==> src/rtl/alu_issuer.sv <==
// Credit-based ALU command issuer and in-order response collector.
// Optional result checker (err_out) enabled by defining ALU_ISSUER_CHECK_EN.
module alu_issuer #(
  parameter int WIDTH = 4,
  parameter int DEPTH = 4
) (
  input  logic             clk,
  input  logic             reset,
  input  logic             cmd_valid,
  output logic             cmd_ready,
  input  logic [WIDTH-1:0] cmd_a,
  input  logic [WIDTH-1:0] cmd_b,
  input  logic             cmd_op,
  output logic [WIDTH-1:0] alu_a_out,
  output logic [WIDTH-1:0] alu_b_out,
  output logic             alu_op_out,
  output logic             alu_valid_out,
  input  logic [WIDTH-1:0] alu_result_in,
  input  logic             alu_valid_in,
  output logic             rsp_valid,
  input  logic             rsp_ready,
  output logic [WIDTH-1:0] rsp_data,
`ifdef ALU_ISSUER_CHECK_EN
  output logic             err_out,
`endif
  output logic             busy
);

  localparam int AW = (DEPTH > 1) ? $clog2(DEPTH) : 1;
  localparam int CW = AW + 1;
  localparam logic [CW:0] DEPTH_C = (CW+1)'(DEPTH);

  logic [WIDTH-1:0] a_q, a_d;
  logic [WIDTH-1:0] b_q, b_d;
  logic             op_q, op_d;
  logic             vld_q, vld_d;
  logic [CW-1:0]    infl_q, infl_d;
  logic [CW-1:0]    cnt_q, cnt_d;
  logic [AW-1:0]    wp_q, wp_d;
  logic [AW-1:0]    rp_q, rp_d;
  logic [WIDTH-1:0] mem_q [DEPTH];
  logic [WIDTH-1:0] mem_d [DEPTH];

  logic accept;
  logic ret;
  logic pop;

  // Credits count both in-flight ALU ops and queued responses.
  assign cmd_ready = ({1'b0, cnt_q} + {1'b0, infl_q}) < DEPTH_C;
  assign accept    = cmd_valid & cmd_ready;
  assign ret       = alu_valid_in & (infl_q != '0);
  assign rsp_valid = cnt_q != '0;
  assign pop       = rsp_valid & rsp_ready;

  assign alu_a_out     = a_q;
  assign alu_b_out     = b_q;
  assign alu_op_out    = op_q;
  assign alu_valid_out = vld_q;
  assign rsp_data      = rsp_valid ? mem_q[rp_q] : '0;
  assign busy          = (infl_q != '0) | rsp_valid;

  always_comb begin
    a_d    = a_q;
    b_d    = b_q;
    op_d   = op_q;
    vld_d  = accept;
    infl_d = infl_q;
    cnt_d  = cnt_q;
    wp_d   = wp_q;
    rp_d   = rp_q;
    mem_d  = mem_q;
    if (accept) begin
      a_d  = cmd_a;
      b_d  = cmd_b;
      op_d = cmd_op;
    end
    unique case ({accept, ret})
      2'b10:   infl_d = infl_q + CW'(1);
      2'b01:   infl_d = infl_q - CW'(1);
      default: infl_d = infl_q;
    endcase
    if (ret) begin
      mem_d[wp_q] = alu_result_in;
      wp_d        = wp_q + AW'(1);
    end
    if (pop) begin
      rp_d = rp_q + AW'(1);
    end
    unique case ({ret, pop})
      2'b10:   cnt_d = cnt_q + CW'(1);
      2'b01:   cnt_d = cnt_q - CW'(1);
      default: cnt_d = cnt_q;
    endcase
  end

  always_ff @(posedge clk) begin
    if (reset) begin
      a_q    <= '0;
      b_q    <= '0;
      op_q   <= 1'b0;
      vld_q  <= 1'b0;
      infl_q <= '0;
      cnt_q  <= '0;
      wp_q   <= '0;
      rp_q   <= '0;
      for (int i = 0; i < DEPTH; i++) mem_q[i] <= '0;
    end else begin
      a_q    <= a_d;
      b_q    <= b_d;
      op_q   <= op_d;
      vld_q  <= vld_d;
      infl_q <= infl_d;
      cnt_q  <= cnt_d;
      wp_q   <= wp_d;
      rp_q   <= rp_d;
      mem_q  <= mem_d;
    end
  end

`ifdef ALU_ISSUER_CHECK_EN
  // Expected-result queue occupancy always equals infl_q.
  logic [WIDTH-1:0] exp_q [DEPTH];
  logic [WIDTH-1:0] exp_d [DEPTH];
  logic [AW-1:0]    ewp_q, ewp_d;
  logic [AW-1:0]    erp_q, erp_d;
  logic             err_q, err_d;
  logic             stray;
  logic             miss;

  assign stray   = alu_valid_in & (infl_q == '0);
  assign miss    = ret & (exp_q[erp_q] != alu_result_in);
  assign err_out = err_q;

  always_comb begin
    exp_d = exp_q;
    ewp_d = ewp_q;
    erp_d = erp_q;
    err_d = err_q | stray | miss;
    if (accept) begin
      exp_d[ewp_q] = cmd_op ? cmd_b : cmd_a;
      ewp_d        = ewp_q + AW'(1);
    end
    if (ret) begin
      erp_d = erp_q + AW'(1);
    end
  end

  always_ff @(posedge clk) begin
    if (reset) begin
      ewp_q <= '0;
      erp_q <= '0;
      err_q <= 1'b0;
      for (int i = 0; i < DEPTH; i++) exp_q[i] <= '0;
    end else begin
      ewp_q <= ewp_d;
      erp_q <= erp_d;
      err_q <= err_d;
      exp_q <= exp_d;
    end
  end
`endif

endmodule

==> config.mk <==
export PLATFORM = asap7
export DESIGN_NAME = alu_issuer
export DESIGN_NICKNAME = d
export VERILOG_FILES = /design/src/rtl/alu_issuer.sv
export SDC_FILE = /design/constraint.sdc
export NUM_CORES = 1
export LEC_CHECK = 0
export BUFFER_PORTS_ARGS = -buffer_cell BUFx4_ASAP7_75t_R
export CORE_AREA = 0.8 0.8 7.6 7.8
export CORNER = TC
export CTS_CLUSTER_SIZE = 12
export DETAILED_ROUTE_END_ITERATION = 7
export DIE_AREA = 0 0 8.4 8.6
export PLACE_DENSITY = 0.81
export SLEW_MARGIN = 20
export SYNTH_ARGS = -nofsm -noshare
export SYNTH_HDL_FRONTEND = slang
export SYNTH_SLANG_ARGS = --single-unit
export TNS_END_PERCENT = 50
==> constraint.sdc <==
# times in ps, capacitances in fF
create_clock -name clk -period 360 [get_ports clk]
set_input_delay 36 -clock clk [delete_from_list [all_inputs] [get_ports clk]]
set_output_delay 36 -clock clk [all_outputs]
set_load 0.5 [all_outputs]
==> impl_metrics.toml, run 1 <==
[run_status]
status = "complete, no violations"

[synthesis]
syn-cell-area_um2 = 27.1
ys_top_cells_by_count = "37 x NAND2x1, 36 x DFFHQNx1, 36 x OA211x2"
synth-seq-cells = 36
synth-main-ff-cell = "DFFHQNx1"
synth-seq-area-share_pct = 38.7
netlist.area_leader.share_pct = 38.7
synth_area_per_cell_um2 = 0.131
ys_warn_count = 1
syn_nets = 225
synth.most_common_cell = "NAND2x1"
synth_cell_type_count = 33
synth_top_cell_by_area = "DFFHQNx1"
async_flop_share_pct = 0
synthTopCellsByArea = "DFFHQNx1 39%, OA211x2 15%, NAND2x1 12%"
netlist_instances = 207

[cells_and_area]
syn_to_final_growth_pct = 14.0
final_nets = 249
multi_input_area_um2 = 13.5
n_fill_cell = 240
fin_util_pct = 67.9
antenna_cells = 0
final_cells = 282
ff_latch_area_um2 = 10.5
drive_above_1_share_pct = 42.2

[floorplanning]
fp.dieW_um = 8.40
rows = 25
ios = 35
core_um2 = 45.6
dieArea_um2 = 72.2
dieHeight_um = 8.60
start_util_pct = 59.6

[setup_path]
crit_fanout = 17
required_ps = 324
endpoint_kind = "output port"
reg2reg_depth = 4
arrival_ps = 284
path_class = "register to output port"
rrSetupSlack_ps = 98
worstSetupStartpointType = "register"

[min_path]
hp-class = "input pin to register"
whs_path_depth = 3

[clocking]
cts_buffers = 5
htree_levels = 2
insertion_delay_ps = 52
clk_pin_slew_ps = 33
clockBufferDepth = 2
tritoncts = "built"
cts.sinks = 36
cts_setup_buffers = 0
root_buffer = "BUFx2"

[global_routing]
grt_pass1_vias = 1736
grt_start_max_net_pins = 31
grt_pass1_wl_um = 766
grt_remaining_overflow = 0
grt_usage_pct = 8.30

[power_and_ir_drop]
power_frac_comb_pct = 27.1
p_sw_share_pct = 29.8
power_density_mw_per_mm2 = 9120
seqPwrFrac_pct = 50.8
vdd_ir_drop_max_uv = 1850
p_leak_nw = 28.0
pwr-share-clk_pct = 22.1
p_sw_uw = 84.0
p_int_uw = 198
power_uw = 282

[sta]
finalMaxSlewViolations = 0
finalSetupViolCount = 0
skew_ps = 5.03
layout_setup_ws_ps = 40.3
period_share_pct = 88.8
fmax_mhz = 3130
grt_setup_unrepaired = "no"
setup_tns_ps = 0
worst_slew_pin_slew_ps = 162
slew_headroom_pct = 49.3
hold_violations = 0
period_needed_ps = 320

[detailed_routing]
drtIter0Drc = 46
vias = 1908
ant_nets = 0
post-route-drc-count = 0
wl_per_cell_um = 1.62
detail_route.vias_per_cell = 6.77
dr.pass1.iters = 2
drt-total-wl_um = 456

[place]
dp_hpwl_um = 329
gp_congestion = 0.534
numPortBuffers = 34
place_ws_ps = 101
dp.cells = 273

[flow_run]
max_cap_violations = 0
routing by layer:
layer  vias up  global-route usage (%)  wire length [µm]
M3         105                    15.8               224
M7           -                       0                 0
M2        1015                    18.2               174
M5           0                    3.31                22
M1         753                       -                 -
M4          35                    3.26                34
M6           0                       0                 0
per-stage QoR:
step / hold WS [ps] / area [µm²]
after floorplan: 49.0 / 27.1
after global placement: 63.3 / 30.2
after detailed placement: 63.8 / 30.2
after CTS: 1.30 / 30.9
after global routing: 14.1 / 30.9
final: 17.9 / 30.9
final timing paths:
path                      end  startpoint
hold / removal      infl_q[0]       reset
setup / recovery  rsp_data[1]     rp_q[1]
hold reg to reg       wp_q[1]     wp_q[1]
setup reg to reg     mem_q[3]   infl_q[0]
cell families after synthesis:
kind of cell	after synthesis	synth area share (%)
AND/OR/NAND/NOR	65	22.7
AO/OA/AOI/OAI	59	26.0
buffers and inverters	45	11.4
flip-flops	36	38.7
XOR/XNOR	2	1.18
cell type report:
class	instances	share of cell area, %
well taps	50	4.71
repair buffers	35	11.5
clock buffers	8	2.03
multi-input cells	126	43.8
inverters	27	4.05
flip-flops and latches	36	33.9
layout by cell type, fill, tap and decap left out, drive strengths merged, types with 2 or more instances in the layout:
cell type	synthesis	final
BUF	18	43
NAND2	37	37
OA211	36	36
DFFHQN	36	36
INV	27	27
OA21	6	6
AND3	6	6
OR4	5	5
AO21	5	5
AND2	4	4
NOR2	4	4
AOI221	3	3
OAI21	3	3
OR3	3	3
NAND3	2	2
AOI21	2	2
XNOR2	2	2
OR2	2	2
power by group through the flow:
stage	clock, mW	sequential, mW	combinational (mW)
final	0.0625	0.143	0.0763
after global routing	0.0667	0.144	0.0802
after CTS	0.0629	0.143	0.0765
after detailed placement	0	0.148	0.0763
after global placement	0	0.148	0.0749
after floorplan	0	0.142	0.0683
repair_timing:
| action | 4_1_cts | 5_1_grt |
|---|---|---|
| hold buffers | 0 | 1 |
| resized for setup | 0 | 0 |
| endpoints found under the hold margin | 0 | 1 |
worst max-delay path, cell delays in order, from the launching register on:
cell,delay (ps)
DFFHQNx1,119
NAND2x1,19
OA211x2,41
OA21x2,25
BUFx4,25
sequential cells by signal, summed over array words and instances, names as in the netlist:
signal,flops
mem_q,16
alu_a_out,4
alu_b_out,4
cnt_q,3
infl_q,3
rp_q,2
wp_q,2
alu_op_out,1
alu_valid_out,1
Power figures use the tool's default switching activity.
==> run 2, diff against run 1 <==
--- a/config.mk
+++ b/config.mk
@@ -6,12 +6,12 @@
 export NUM_CORES = 1
 export LEC_CHECK = 0
 export BUFFER_PORTS_ARGS = -buffer_cell BUFx4_ASAP7_75t_R
-export CORE_AREA = 0.8 0.8 7.6 7.8
+export CORE_AREA = 0.8 0.8 7.9 8.1
 export CORNER = TC
-export CTS_CLUSTER_SIZE = 12
+export CTS_CLUSTER_SIZE = 24
 export DETAILED_ROUTE_END_ITERATION = 7
-export DIE_AREA = 0 0 8.4 8.6
-export PLACE_DENSITY = 0.81
+export DIE_AREA = 0 0 8.7 8.9
+export PLACE_DENSITY = 0.75
 export SLEW_MARGIN = 20
 export SYNTH_ARGS = -nofsm -noshare
 export SYNTH_HDL_FRONTEND = slang
==> constraint.sdc (replaced) <==
# times in ps, capacitances in fF
create_clock -name clk -period 310 [get_ports clk]
set_input_delay 31 -clock clk [delete_from_list [all_inputs] [get_ports clk]]
set_output_delay 31 -clock clk [all_outputs]
set_load 0.5 [all_outputs]
==> impl_metrics.toml, run 2 (synthesis gave the netlist of run 1 again) <==
[sta]
skew_ps = 3.87
slew_headroom_pct = 67.2
grt_setup_unrepaired = "no"
setup_tns_ps = 0
layout_setup_ws_ps = 32.6
finalSetupViolCount = 0
period_needed_ps = 277
worst_slew_pin_slew_ps = 105
hold_violations = 0
finalMaxSlewViolations = 0
period_share_pct = 89.5
fmax_mhz = 3600

[floorplanning]
rows = 27
fp.dieW_um = 8.70
ios = 35
dieArea_um2 = 77.4
start_util_pct = 52.6
core_um2 = 51.6
dieHeight_um = 8.90

[clocking]
cts_buffers = 5
insertion_delay_ps = 50
htree_levels = 2
root_buffer = "BUFx2"
post_cts_resized = 0
cts.sinks = 36
clockBufferDepth = 2
cts_hold_buf = 1
clk_pin_slew_ps = 30
cts_setup_buffers = 0
tritoncts = "built"

[place]
place_ws_ps = 52.2
dp_hpwl_um = 294
dp.cells = 279
gp_congestion = 0.543
numPortBuffers = 34

[setup_path]
reg2reg_depth = 4
rr_startpoint = "cnt_q[0]"
slowest_stage = "DFFHQNx1"
crit_cells = 4
crit_fanout = 6
r2r-end = "infl_q[0]"
crit_family = "flip-flops"
path_cells = "INVx1, OA211x2, OA21x2, BUFx4"
cp_slowest_stage_delay_ps = 73
required_ps = 279
rrSetupSlack_ps = 49
arrival_ps = 246
worstSetupStartpointType = "register"
crit_buf_inv = 2
startpoint = "rp_q[0]"
crit_path_end = "rsp_data[3]"
path_class = "register to output port"
endpoint_kind = "output port"

[global_routing]
grt_usage_pct = 7.14
grt_pass1_wl_um = 718
use_m2_pct = 15.6
use_m3_pct = 13.6
gr-usage-m4_pct = 2.81
grt_pass1_vias = 1684
grt_remaining_overflow = 0
grt_start_max_net_pins = 26
top_usage_layer = "M2"

[detailed_routing]
dr.pass1.iters = 2
drtIter0Drc = 51
post-route-drc-count = 0
ant_nets = 0
drt-total-wl_um = 417
wl_per_cell_um = 1.46
detail_route.vias_per_cell = 6.48
vias = 1847

[power_and_ir_drop]
seqPwrFrac_pct = 53.2
p_sw_share_pct = 29.8
p_leak_nw = 28.0
vdd_ir_drop_max_uv = 2130
power_frac_comb_pct = 28.7
power_density_mw_per_mm2 = 10100
p_int_uw = 219
pwr-share-clk_pct = 18.1
p_sw_uw = 92.6

[min_path]
hp-class = "input pin to register"
hp-start = "cmd_op"

[cells_and_area]
antenna_cells = 0
mostFrequentLayoutCells = "37 x NAND2x1, 36 x OA211x2, 36 x DFFHQNx1, 34 x BUFx4, 26 x INVx1"
largest_reg_flops = 16
final_cells = 285
layout_commonest_cell = "NAND2x1"
final_nets = 251
drive_above_1_share_pct = 42.0
top_register = "mem_q"
syn_to_final_growth_pct = 14.1

[run_status]
status = "complete, no violations"

[flow_run]
max_cap_violations = 0
==> run 2: power by group through the flow <==
stage | combinational (mW) | clock [mW] | sequential (mW)
final | 0.0892 | 0.0564 | 0.166
after global routing | 0.0937 | 0.0624 | 0.166
after CTS | 0.0896 | 0.0578 | 0.166
after detailed placement | 0.0889 | 0 | 0.172
after global placement | 0.0888 | 0 | 0.172
after floorplan | 0.0793 | 0 | 0.165
==> run 2: worst min-delay path by stage <==
| stage | to | cells past startpoint |
|---|---|---|
| after floorplan | cnt_q[0] | 2 |
| after global placement | infl_q[0] | 2 |
| after detailed placement | infl_q[0] | 2 |
| after CTS | alu_b_out[3] | 2 |
| after global routing | alu_op_out | 2 |
| final | alu_op_out | 2 |
==> run 2: worst register-to-register path, stage delays in order, from the launching register on <==
cell	delay (ps)
DFFHQNx1	85
OAI22x1	34
AO21x2	66
OR3x1	49
AOI21x1	13
==> run 2: final cells by class <==
type	count	area, µm²
Sequential cell	36	10.5
Multi-Input combinational cell	126	13.5
Tap cell	54	1.57
Timing Repair Buffer	37	3.72
Fill cell	294	20.6
Inverter	27	1.25
Clock buffer	5	0.365
==> run 2: stage by stage <==
step           hold WS (ps)  total power, mW  area (µm²)  utilization (%)
6_report               16.8            0.311        31.0             60.0
5_1_grt                11.2            0.323        31.0             60.0
4_1_cts                14.5            0.313        31.0             60.0
3_5_place_dp           60.0            0.261        30.5             59.2
3_3_place_gp           59.8            0.260        30.5             59.2
2_1_floorplan          44.0            0.244        27.1                -
==> run 2: layer usage <==
metal  wire length, µm  part of all wire (%)  vias up
M7                   0                     0        -
M6                   0                     0        0
M5                  21                   5.0        0
M4                  32                   7.7       31
M3                 194                    47       87
M2                 167                    40      975
M1                   -                     -      754
==> run 3, diff against run 2 <==
--- a/config.mk
+++ b/config.mk
@@ -6,12 +6,14 @@
 export NUM_CORES = 1
 export LEC_CHECK = 0
 export BUFFER_PORTS_ARGS = -buffer_cell BUFx4_ASAP7_75t_R
-export CORE_AREA = 0.8 0.8 7.9 8.1
+export CELL_PAD_IN_SITES_DETAIL_PLACEMENT = 0
+export CELL_PAD_IN_SITES_GLOBAL_PLACEMENT = 2
+export CORE_AREA = 1 1 9.7 9.9
 export CORNER = TC
 export CTS_CLUSTER_SIZE = 24
 export DETAILED_ROUTE_END_ITERATION = 7
-export DIE_AREA = 0 0 8.7 8.9
-export PLACE_DENSITY = 0.75
+export DIE_AREA = 0 0 10.7 10.9
+export PLACE_DENSITY = 0.76
 export SLEW_MARGIN = 20
 export SYNTH_ARGS = -nofsm -noshare
 export SYNTH_HDL_FRONTEND = slang
==> impl_metrics.toml, run 3 (synthesis gave the netlist of run 1 again) <==
[setup_path]
arrival_ps = 253
crit_buf_inv = 2
path_class = "register to output port"
reg2reg_depth = 4
crit_fanout = 6
path_cells = "INVx1, OA211x2, OA21x2, BUFx4"
worstSetupStartpointType = "register"
cp_slowest_stage_delay_ps = 75
required_ps = 279
slowest_stage = "DFFHQNx1"
crit_cells = 4
endpoint_kind = "output port"
crit_family = "flip-flops"

[cells_and_area]
antenna_cells = 0
drive_above_1_share_pct = 42.5
multi_input_area_um2 = 13.5
final_nets = 251
largest_reg_flops = 16
fin_util_pct = 42.2
n_fill_cell = 405
ff_latch_area_um2 = 10.5
syn_to_final_growth_pct = 16.0
mostFrequentLayoutCells = "37 x NAND2x1, 36 x OA211x2, 36 x DFFHQNx1, 34 x BUFx4, 26 x INVx1"
final_cells = 297
layout_commonest_cell = "NAND2x1"
top_register = "mem_q"

[floorplanning]
dieArea_um2 = 117
dieHeight_um = 10.9
fp.dieW_um = 10.7
start_util_pct = 36.3
ios = 35
core_um2 = 74.6
rows = 32

[place]
dp.cells = 289
numPortBuffers = 34
dp_hpwl_um = 331
gp_congestion = 0.524

[sta]
worst_slew_pin_slew_ps = 105
skew_ps = 4.68
hold_violations = 0
setup_tns_ps = 0
slew_headroom_pct = 67.2
finalMaxSlewViolations = 0
grt_setup_unrepaired = "no"
finalSetupViolCount = 0
period_needed_ps = 284
fmax_mhz = 3530
period_share_pct = 91.5

[run_status]
status = "complete, no violations"

[clocking]
cts_buffers = 5
insertion_delay_ps = 52
cts_setup_buffers = 0
tritoncts = "built"
clk_pin_slew_ps = 35
htree_levels = 2
root_buffer = "BUFx2"
clockBufferDepth = 2
cts.sinks = 36

[detailed_routing]
dr.pass1.iters = 3
post-route-drc-count = 0
drt-total-wl_um = 490
wl_per_cell_um = 1.65
ant_nets = 0
drtIter0Drc = 36
detail_route.vias_per_cell = 6.16
vias = 1831

[global_routing]
grt_start_max_net_pins = 28
top_usage_layer = "M2"
grt_usage_pct = 5.45
grt_pass1_wl_um = 807
use_m3_pct = 9.55
use_m2_pct = 12.9
gr-usage-m4_pct = 1.88
grt_pass1_vias = 1775
grt_remaining_overflow = 0

[power_and_ir_drop]
vdd_ir_drop_max_uv = 1960
p_leak_nw = 28.3
power_uw = 329
power_density_mw_per_mm2 = 10400

[flow_run]
max_cap_violations = 0

[min_path]
whs_path_depth = 2
hp-class = "input pin to register"
==> run 3: changes by cell type in the layout (fill, tap and decap cells not counted) <==
cell    change
BUFx4f      +2
==> run 3: repair_timing <==
item,in CTS,in global routing
gates resized for setup,0,0
hold buffers,1,0
hold endpoints to repair,2,0
==> run 3: worst register-to-register path, delay by kind of cell (launching register included) <==
| kind | cells | stage delay [ps] |
|---|---|---|
| AOI/OAI and AO/OA | 3 | 138 |
| and+or+nand+nor | 1 | 39 |
| DFF | 1 | 84 |
==> run 3: stage by stage <==
step	cell area [µm²]	hold slack, ps	worst slack (ps)
2_1_floorplan	27.1	44.0	85.5
3_3_place_gp	30.8	60.1	51.0
3_5_place_dp	30.8	60.3	50.4
4_1_cts	31.5	11.0	24.5
5_1_grt	31.5	8.80	14.6
6_report	31.5	12.6	26.4
==> run 3: worst paths after layout <==
path | end | slack [ps] | start
worst min register to register | wp_q[1] | 71 | wp_q[0]
worst min-delay path | alu_b_out[3] | 13 | cmd_b[3]
worst max-delay path | rsp_data[1] | 26 | rp_q[0]
worst max register to register | infl_q[1] | 50 | cnt_q[1]
==> run 3: metal layers <==
layer | wire length (µm) | share of wire (%)
M2 | 217 | 44
M3 | 221 | 45
M4 | 26 | 5.3
M5 | 25 | 5.1
M6 | 0 | 0
M7 | 0 | 0
==> run 3: final cells by class <==
cell class / instances / area share, %
Clock buffer: 7 / 1.90
Inverter: 27 / 3.98
Multi-Input combinational cell: 126 / 43.0
Sequential cell: 36 / 33.3
Tap cell: 64 / 5.93
Timing Repair Buffer: 37 / 11.8
==> run 3: power by group <==
group	internal [mW]	switching, mW	total, mW
logic	0.0498	0.0400	0.0898
registers	0.152	0.0136	0.166
clock network	0.0282	0.0452	0.0735
